`config.mk`:
```
export PLATFORM = ihp-sg13g2
export DESIGN_NAME = sar_adc_ctrl
export DESIGN_NICKNAME = d
export VERILOG_FILES = /design/src/rtl/sar_adc_ctrl.sv
export SDC_FILE = /design/constraint.sdc
export NUM_CORES = 1
export LEC_CHECK = 0
export ABC_AREA = 1
export BUFFER_PORTS_ARGS = -buffer_cell sg13g2_buf_2
export CAP_MARGIN = 15
export CORE_MARGIN = 30
export CORE_UTILIZATION = 40
export DETAILED_ROUTE_END_ITERATION = 10
export GPL_TIMING_DRIVEN = 0
export PLACE_DENSITY = 0.66
export SYNTH_ARGS = -nofsm -noshare
export SYNTH_HDL_FRONTEND = slang
export SYNTH_SLANG_ARGS = --single-unit
```
`constraint.sdc`:
```
create_clock -name clk -period 1.4 [get_ports clk]
set_input_delay 0.42 -clock clk [delete_from_list [all_inputs] [get_ports clk]]
set_output_delay 0.42 -clock clk [all_outputs]
set_load 0.01 [all_outputs]
```
`src/rtl/sar_adc_ctrl.sv`:
```
// sar_adc_ctrl: successive-approximation conversion controller.
// Define SAR_CMP_SYNC_EN to add a 2-flop comparator synchronizer.
module sar_adc_ctrl #(
    parameter int WIDTH         = 8,
    parameter int SAMPLE_CYCLES = 2,
    parameter int SETTLE_CYCLES = 2
) (
    input  logic             clk,
    input  logic             rst_n,
    input  logic             start,
    input  logic             abort,
    input  logic             cmp_in,
    output logic             sample_en,
    output logic [WIDTH-1:0] dac_code,
    output logic             busy,
    output logic             done,
    output logic [WIDTH-1:0] result,
    output logic             result_valid
);

    localparam logic [2:0] S_IDLE   = 3'd0;
    localparam logic [2:0] S_SAMPLE = 3'd1;
    localparam logic [2:0] S_SETTLE = 3'd2;
    localparam logic [2:0] S_DECIDE = 3'd3;
    localparam logic [2:0] S_FINISH = 3'd4;

    localparam int IW = $clog2(WIDTH);
    localparam int CW = 16;

`ifdef SAR_CMP_SYNC_EN
    // Two extra settle cycles cover the synchronizer delay.
    localparam int SETTLE_N = SETTLE_CYCLES + 2;
`else
    localparam int SETTLE_N = SETTLE_CYCLES;
`endif

    logic [2:0]       state_q, state_d;
    logic [IW-1:0]    idx_q, idx_d;
    logic [CW-1:0]    cnt_q, cnt_d;
    logic [WIDTH-1:0] code_q, code_d;
    logic [WIDTH-1:0] result_q, result_d;
    logic             sample_q, sample_d;
    logic             busy_q, busy_d;
    logic             done_q, done_d;
    logic             rv_q, rv_d;
    logic             cmp_c;

`ifdef SAR_CMP_SYNC_EN
    logic cmp_s1_q, cmp_s2_q;

    // Synchronize the asynchronous comparator decision.
    always_ff @(posedge clk or negedge rst_n) begin
        if (!rst_n) begin
            cmp_s1_q <= 1'b0;
            cmp_s2_q <= 1'b0;
        end else begin
            cmp_s1_q <= cmp_in;
            cmp_s2_q <= cmp_s1_q;
        end
    end

    assign cmp_c = cmp_s2_q;
`else
    assign cmp_c = cmp_in;
`endif

    // Binary-search sequencing and abort handling.
    always_comb begin
        state_d  = state_q;
        idx_d    = idx_q;
        cnt_d    = cnt_q;
        code_d   = code_q;
        result_d = result_q;
        sample_d = sample_q;
        busy_d   = busy_q;
        done_d   = 1'b0;
        rv_d     = rv_q;
        unique case (state_q)
            S_IDLE: begin
                if (start) begin
                    state_d  = S_SAMPLE;
                    sample_d = 1'b1;
                    busy_d   = 1'b1;
                    rv_d     = 1'b0;
                    cnt_d    = '0;
                    code_d   = '0;
                    idx_d    = IW'(WIDTH - 1);
                end
            end
            S_SAMPLE: begin
                if (cnt_q == CW'(SAMPLE_CYCLES - 1)) begin
                    cnt_d             = '0;
                    sample_d          = 1'b0;
                    code_d            = '0;
                    code_d[WIDTH-1]   = 1'b1;
                    state_d           = S_SETTLE;
                end else begin
                    cnt_d = cnt_q + CW'(1);
                end
            end
            S_SETTLE: begin
                if (cnt_q == CW'(SETTLE_N - 1)) begin
                    cnt_d   = '0;
                    state_d = S_DECIDE;
                end else begin
                    cnt_d = cnt_q + CW'(1);
                end
            end
            S_DECIDE: begin
                code_d[idx_q] = cmp_c;
                if (idx_q != '0) begin
                    code_d[idx_q - IW'(1)] = 1'b1;
                    idx_d                  = idx_q - IW'(1);
                    state_d                = S_SETTLE;
                end else begin
                    state_d = S_FINISH;
                end
            end
            S_FINISH: begin
                result_d = code_q;
                done_d   = 1'b1;
                rv_d     = 1'b1;
                busy_d   = 1'b0;
                code_d   = '0;
                idx_d    = IW'(WIDTH - 1);
                state_d  = S_IDLE;
            end
            default: begin
                state_d = S_IDLE;
            end
        endcase
        if (abort && state_q != S_IDLE) begin
            state_d  = S_IDLE;
            code_d   = '0;
            busy_d   = 1'b0;
            sample_d = 1'b0;
            rv_d     = 1'b0;
            done_d   = 1'b0;
            cnt_d    = '0;
            idx_d    = IW'(WIDTH - 1);
            result_d = result_q;
        end
    end

    // Controller state registers.
    always_ff @(posedge clk or negedge rst_n) begin
        if (!rst_n) begin
            state_q  <= S_IDLE;
            idx_q    <= IW'(WIDTH - 1);
            cnt_q    <= '0;
            code_q   <= '0;
            result_q <= '0;
            sample_q <= 1'b0;
            busy_q   <= 1'b0;
            done_q   <= 1'b0;
            rv_q     <= 1'b0;
        end else begin
            state_q  <= state_d;
            idx_q    <= idx_d;
            cnt_q    <= cnt_d;
            code_q   <= code_d;
            result_q <= result_d;
            sample_q <= sample_d;
            busy_q   <= busy_d;
            done_q   <= done_d;
            rv_q     <= rv_d;
        end
    end

    assign sample_en    = sample_q;
    assign dac_code     = code_q;
    assign busy         = busy_q;
    assign done         = done_q;
    assign result       = result_q;
    assign result_valid = rv_q;

endmodule

```
# Word level (Yosys, flattened, before mapping)
# Cells that the tools add are included.
# totals
regBits,42
latch_bits,0
ram_bits,0
mem_bits_ro,0
in_bits,5
out_inout_bits,20
elab_cells,80
memories,0
# op_classes
n_addsub,2
n_mul,0
div_mod_pow,0
n_lt_le_gt_ge,4
eq_ne,9
n_shift,0
n_mux,35
bitwise,2
n_reduce_logical,19
# op_table
cell,n
$mux 16,3
$mux 8,4
$pmux 16 s2,1
$pmux 8 s4,1
$mux 3,8
$add 16x1->16 const B,1
$eq 16x1->1 const B,1
$reduce_bool 3->1,5
$ne 3x3->1 const B,4
$pmux 3 s4,1
$reduce_and 3->1,4
$mux 1,10
$pmux 3 s3,1
$bwmux 8,1
$lt 3x4->1 const B,2
$or 8x8->8,1
$demux 1 s3,2
$eq 3x2->1 const B,2
$ge 3x1->1 const B,2
$pmux 1 s2,3
$reduce_and 2->1,3
$reduce_bool 5->1,1
$reduce_bool 4->1,1
$eq 3x1->1 const B,1
6 further kinds,8

# Depth between registers and ports, before layout
# Gate-level depths: netlist of run 1.
# depth
depth_word,9
depth_mapped,10
depth_no_buf,10

# Worst setup path before layout of run 1
# Ideal clock, no wire load.
# synth_path
path_kind,input -> register
start,input start
end,register cnt_q[15]
setup_ns,0.119
arrival_ns,1.214
t_required_ns,1.281
slack_ns,0.067
stages,7
n_path_buf,0
path_cell_list,nand2b_1 nor2b_2 nand4_1 nor3_2 nand3_1 nand2b_2 nor2b_2
# synth_via
elab_chain_cells,2
# synth_rtl
element,line,rtl
start: declaration,10,"input logic start,"
$ne 3x3->1 (no line),n/a,
$reduce_and 2->1 (no line),n/a,
end signal: assignment,160,cnt_q <= cnt_d;
end: declaration,39,"logic [CW-1:0] cnt_q, cnt_d;"
# Every way passes these cells.
# A chain may end at the register's enable or synchronous reset.

# Final worst setup path of run 1
# layout_path
start,register cnt_q[2]
end,"register code_q[7], in the netlist dac_code[7]"
# layout_via
elab_chain_cells,3
# layout_rtl
element,line,rtl
$eq 16x1->1,91,if (cnt_q == CW'(SAMPLE_CYCLES - 1)) begin
$ne 3x3->1 (no line),n/a,
$reduce_and 3->1 (no line),n/a,
end signal: assignment,161,code_q <= code_d;
end: declaration,40,"logic [WIDTH-1:0] code_q, code_d;"
# Every way passes these cells.

==> impl_metrics.ini, run 1 <==
[min_path]
min_from = result_valid
hold_end = result_valid
hold_depth = 2
hp-class = register to register

[detailed_routing]
post_drt_wl_per_cell_microns = 23.40
remaining_drc_errors = 0
ant_nets = 0
dr_wl_metal3_microns = 3123
wl_microns = 7206
firstDrtPassIters = 4
vias = 1832
highest_layer = Metal4
viasPerCell = 5.948
drt_iter0_markers = 141
metal4_length_microns = 249
wl_metal2_microns = 3833

[worst_setup_path]
cp_slowest_cell = nand4_1
r2r_end = dac_code[7]
startpoint_type = register
max_stage_delay_ns = 0.24
timing_worst_setup_path_type = register to register
reg2regPathDepth = 7
r2r_setup_slack_ns = 0.07
crit_required_ns = 1.50
r2r-start = cnt_q[2]
path_cells = nor4_1 > nand4_1 > and2_1 > a21oi_2 > nand2_2 > buf_2 > o21ai_1
cp-end-kind = register
crit_fanout = 8
cp.arrival_ns = 1.44

[final_layout]
nets = 309
drive_gt1_frac = 0.1818
final_core_util = 0.4782
finalNonFillerCells = 308
antenna_cells = 0
register_area_sq_um = 2065
fin_area_sq_um = 4360
n_fill_cell = 542
multi_input_area_sq_um = 1542
syn2layout_area_growth_pct = 15.47

[cts]
cts_buffers = 9
cts-root-buf = buf_4
clk_latency_ns = 0.23
cts.sinks = 42
cts_tree = done
htreeDepth = 3
clkSlewWorstSetupHoldPaths_ns = 0.05
clockBufferDepth = 2
hold_buffers = 0

[power_and_ir_drop]
power.share.clock = 0.168
combPwrFrac = 0.247
p_leak_nw = 314.3
power_density_nw_per_um2 = 740.3
total_power_mw = 3.228
p_sw_frac = 0.2726
p_sw_uw = 879.8
intPower_mw = 2.348
power_frac_seq = 0.585
irDropWorstVdd_v = 0.01245

[place]
io_buffer_count = 24
dpl.hpwl_microns = 5437
pre_cts_slack_ns = -0.2283
dp.cells = 281
dpl_cell_area_sq_um = 4081
globalplace.congestion = 0.4694

[floorplan]
core_sq_um = 9117
taps = 0
initial_core_util = 0.4141
num_io_pins = 25
fp-row-count = 25
die_height_microns = 157.2
dieArea_sq_um = 24700
die_w_microns = 157.2

[sta]
relSlewSlack = 0.9011
drv_fanout = 0
slew_viol_final = 0
period_needed_ns = 1.333
tightest_slew_ns = 0.2480
rsz0062_at_grt = yes
setup_violations = 0
finalCritPeriodShare = 0.9523
max_freq_mhz = 750.1
clock_skew_ns = 0.004159
layout_setup_ws_ns = 0.06676
hold_viol_final = 0

[logic_synthesis]
synth_cell_types = 27
seq_area_frac_synth = 0.5449
synth_area_sq_um = 3776
synth.yosys.warnings = 1
yosys.area.top_type = dfrbpq_1
synth-seq-cells = 42
avgSynthCellArea_sq_um = 15.41
synth_most_common_cell = dfrbpq_1
synth_cells = 245
syn_nets = 250
synth_top_cell_area_share = 0.5449
synth_area_leaders = dfrbpq_1 (54%), nor2_1 (6.9%), nand2_1 (6.5%)
synth_top_flop_cell = dfrbpq_1
synth_commonest_cells = dfrbpq_1 (42), nor2_1 (36), nand2_1 (34)

[global_route]
grt_pass1_wl_microns = 11310
grt_pass1_vias = 1888
grt_usage = 0.04084
antenna_found_initial = 0
overflow = 0
grt_max_degree = 9

[run_status]
outcome = finished, final reports clean

[job]
maxCapViolations = 0
metal layers:
layer	up-vias	GRT usage
Metal5	-	0
Metal1	970	-
Metal2	828	0.1021
Metal3	34	0.06393
Metal4	0	0.001671
sequential cells by signal (all words and copies together), names as in the netlist:
register	flops
idx_q	3
done	1
state_q	3
result	8
dac_code	8
busy	1
result_valid	1
sample_en	1
cnt_q	16
cell families after synthesis:
group,after synthesis,share of synthesized area
AO/OA/AOI/OAI,38,0.09705
buffers and inverters,34,0.05190
AND/OR/NAND/NOR,127,0.2869
multiplexers,4,0.01922
flip-flops,42,0.5449
critical path, delay by kind of cell, from the launching register on:
| family | cells | cell delay [ns] |
|---|---|---|
| buffers and inverters | 1 | 0.13 |
| AO/OA/AOI/OAI | 2 | 0.20 |
| AND/OR/NAND/NOR | 4 | 0.68 |
| flip-flops | 1 | 0.20 |
worst max path at each step:
stage / from / endpoint / slack [ns] / depth (start not counted)
floorplan: start / cnt_q[15] / 0.07 / 7
global placement: abort / cnt_q[15] / -0.22 / 10
detailed placement: abort / cnt_q[15] / -0.23 / 10
CTS: cnt_q[1] / dac_code[7] / 0.01 / 7
global route: state_q[0] / cnt_q[12] / -0.05 / 11
finish: cnt_q[2] / dac_code[7] / 0.07 / 7
layout by cell type (no fill, tap or decap), drive strengths merged:
| cell | synthesis | routed |
|---|---|---|
| a21o | 2 | 2 |
| nor2 | 39 | 39 |
| nand2 | 38 | 38 |
| nor3 | 14 | 14 |
| nor2b | 6 | 6 |
| nor4 | 6 | 6 |
| a22oi | 2 | 2 |
| nand4 | 4 | 4 |
| mux2 | 4 | 4 |
| nand2b | 3 | 3 |
| buf | 2 | 59 |
| nand3 | 10 | 10 |
| dfrbpq | 42 | 42 |
| o21ai | 14 | 14 |
| and3 | 1 | 1 |
| a21oi | 18 | 18 |
| and2 | 5 | 5 |
| a221oi | 2 | 2 |
| or3 | 1 | 1 |
| inv | 32 | 38 |
metrics by stage:
step | hold slack, ns | setup TNS (ns)
6_report | 0.3007 | 0
5_1_grt | 0.3224 | -0.06257
4_1_cts | 0.3043 | 0
3_5_place_dp | 0.2918 | -1.121
3_3_place_gp | 0.2792 | -0.8278
2_1_floorplan | 0.2752 | 0
cell type report:
| class | count | share of cell area |
|---|---|---|
| buffer | 2 | 0.003329 |
| clock buffer | 9 | 0.02996 |
| sequential | 42 | 0.4736 |
| inverter | 32 | 0.04161 |
| clock inverter | 6 | 0.007491 |
| timing repair buffer | 48 | 0.09030 |
| multi-input combinational | 169 | 0.3537 |
power groups by stage:
stage	Sequential (mW)	Combinational (mW)	Clock, mW
2_1_floorplan	1.90	0.478	0
3_3_place_gp	1.90	0.689	0
3_5_place_dp	1.90	0.738	0
4_1_cts	1.88	0.764	0.554
5_1_grt	1.90	0.900	0.590
6_report	1.89	0.798	0.542
timing repair:
item,4_1_cts,5_1_grt
setup buffers,6,6
setup endpoints to repair,11,20
pin swaps,4,6
endpoints found under the hold margin,0,0
resized for setup,1,9
No activity file was read; power rests on OpenSTA's default activity.
==> inputs of run 2 (changes only) <==
--- a/config.mk
+++ b/config.mk
@@ -11,7 +11,6 @@
 export CORE_MARGIN = 30
 export CORE_UTILIZATION = 40
 export DETAILED_ROUTE_END_ITERATION = 10
-export GPL_TIMING_DRIVEN = 0
 export PLACE_DENSITY = 0.66
 export SYNTH_ARGS = -nofsm -noshare
 export SYNTH_HDL_FRONTEND = slang
==> constraint.sdc (replaced) <==
create_clock -name clk -period 1.5 [get_ports clk]
set_input_delay 0.45 -clock clk [delete_from_list [all_inputs] [get_ports clk]]
set_output_delay 0.45 -clock clk [all_outputs]
set_load 0.01 [all_outputs]
==> run 2 against run 1 <==
Against the previous run:
- worst hold slack worse by 0.0073 ns
- core utilization down 0.76 points
- critical path depth up 3
- sequential share of layout area up 0.59 points
- highest routed layer unchanged
==> impl_metrics.ini, run 2 (synthesized netlist as in run 1, its figures left out) <==
[job]
maxCapViolations = 0

[detailed_routing]
remaining_drc_errors = 0
viasPerCell = 5.881
wl_microns = 6577
post_drt_wl_per_cell_microns = 21.78
drt_iter0_markers = 113
firstDrtPassIters = 4
vias = 1776
ant_nets = 0

[cts]
clockBufferDepth = 2
cts-root-buf = buf_4
clkSlewWorstSetupHoldPaths_ns = 0.05
cts_buffers = 9
clk_latency_ns = 0.23
htreeDepth = 3
cts_tree = done
cts.sinks = 42
hold_buffers = 0

[final_layout]
nets = 303
layout_common_cells = dfrbpq_1 (42), inv_1 (36), nor2_1 (36)
drive_gt1_frac = 0.1589
finalNonFillerCells = 302
n_fill_cell = 553
largest_reg_flops = 16
antenna_cells = 0
top_register = cnt_q
final_core_util = 0.4706
syn2layout_area_growth_pct = 13.65
final_common_cell = dfrbpq_1

[place]
globalplace.congestion = 0.4676
dp.cells = 285
io_buffer_count = 24
dpl.hpwl_microns = 5111

[worst_setup_path]
r2r_end = cnt_q[15]
cp_common_cell = nand3_1
max_stage_delay_ns = 0.21
crit_fanout = 3
cp.arrival_ns = 1.44
crit_family = simple AND/OR/NAND/NOR gates
crit_required_ns = 1.61
cp.buffers_inverters = 1
reg2regPathDepth = 10
cp_slowest_cell = dfrbpq_1
r2r_setup_slack_ns = 0.17
timing_worst_setup_path_type = register to register
cp-end-kind = register
path_cells = nand2_2 > nor2_2 > nand3_1 > nor2b_1 > nand4_1 > buf_2 > nor3_2 > nand3_1 > nand2b_2 > nor2b_2
r2r-start = cnt_q[1]
startpoint_type = register

[min_path]
hold_end = busy
hp-class = register to register
min_from = busy
hold_depth = 2

[floorplan]
dieArea_sq_um = 24700
fp-row-count = 25
die_w_microns = 157.2
taps = 0
die_height_microns = 157.2
num_io_pins = 25
core_sq_um = 9117
initial_core_util = 0.4141

[sta]
setup_violations = 0
finalCritPeriodShare = 0.8884
hold_viol_final = 0
clock_skew_ns = 0.005461
drv_fanout = 0
max_freq_mhz = 750.4
relSlewSlack = 0.9042
fin_hold_ws_ns = 0.2934
tightest_slew_ns = 0.2403
slew_viol_final = 0
period_needed_ns = 1.333

[global_route]
grt_pass1_wl_microns = 10820
grt_max_degree = 9
overflow = 0
grt_pass1_vias = 1830
antenna_found_initial = 0
grt_usage = 0.03860

[power_and_ir_drop]
irDropWorstVdd_v = 0.007274
p_leak_nw = 316.9
power_density_nw_per_um2 = 682.2
total_power_mw = 2.927

[run_status]
outcome = finished, final reports clean
## run 2: cell types whose count changed in the layout (fill, tap and decap cells not counted), sizes merged
cell	before	now
buf	59	53
## run 2: timing repair
item                                   CTS  global route
setup endpoints to repair                0             3
endpoints found under the hold margin    0             0
gates resized for setup                  0             0
setup buffers                            0             2
## run 2: worst min-delay path, cell delays in order, from the launching register on
cell      delay (ns)
dfrbpq_1        0.18
o21ai_1         0.04
o21ai_1         0.04
## run 2: worst max path at each step
stage                  start        end  slack (ns)  depth (start not counted)
floorplan              start  cnt_q[15]        0.14                          7
CTS                 cnt_q[1]  cnt_q[12]        0.12                          9
global route        cnt_q[1]  cnt_q[12]      -0.001                         10
finish              cnt_q[1]  cnt_q[15]        0.17                         10
global placement       abort  cnt_q[15]        0.11                         10
detailed placement     abort  cnt_q[15]        0.05                         10
## run 2: final cells by class
class                   instances  area, sq um  share of cell area
flip-flops and latches         42         2058              0.4795
multi-input cells             169         1522              0.3548
repair buffers                 44        366.5             0.08541
inverters                      32        181.4             0.04228
clock buffers                   9        130.6             0.03044
clock inverters                 6        32.66            0.007611
## run 2: metrics by stage
stage	area, sq um	TNS (ns)	worst slack (ns)
2_1_floorplan	3776	0	0.1371
3_3_place_gp	4111	0	0.1116
3_5_place_dp	4111	0	0.05412
4_1_cts	4275	0	0.1197
5_1_grt	4291	-0.001409	-0.001409
6_report	4291	0	0.1674
## run 2: per-layer routing
layer | track usage | wire length [microns] | vias to the layer above
Metal3 | 0.06451 | 3068 | 26
Metal2 | 0.09285 | 3398 | 788
Metal5 | 0 | 0 | -
Metal1 | - | - | 962
Metal4 | 0 | 110 | 0
## run 2: report_power, final
group | internal [mW] | switching [mW]
registers | 1.69 | 0.0729
clock network | 0.232 | 0.259
logic | 0.238 | 0.435
total | 2.16 | 0.767
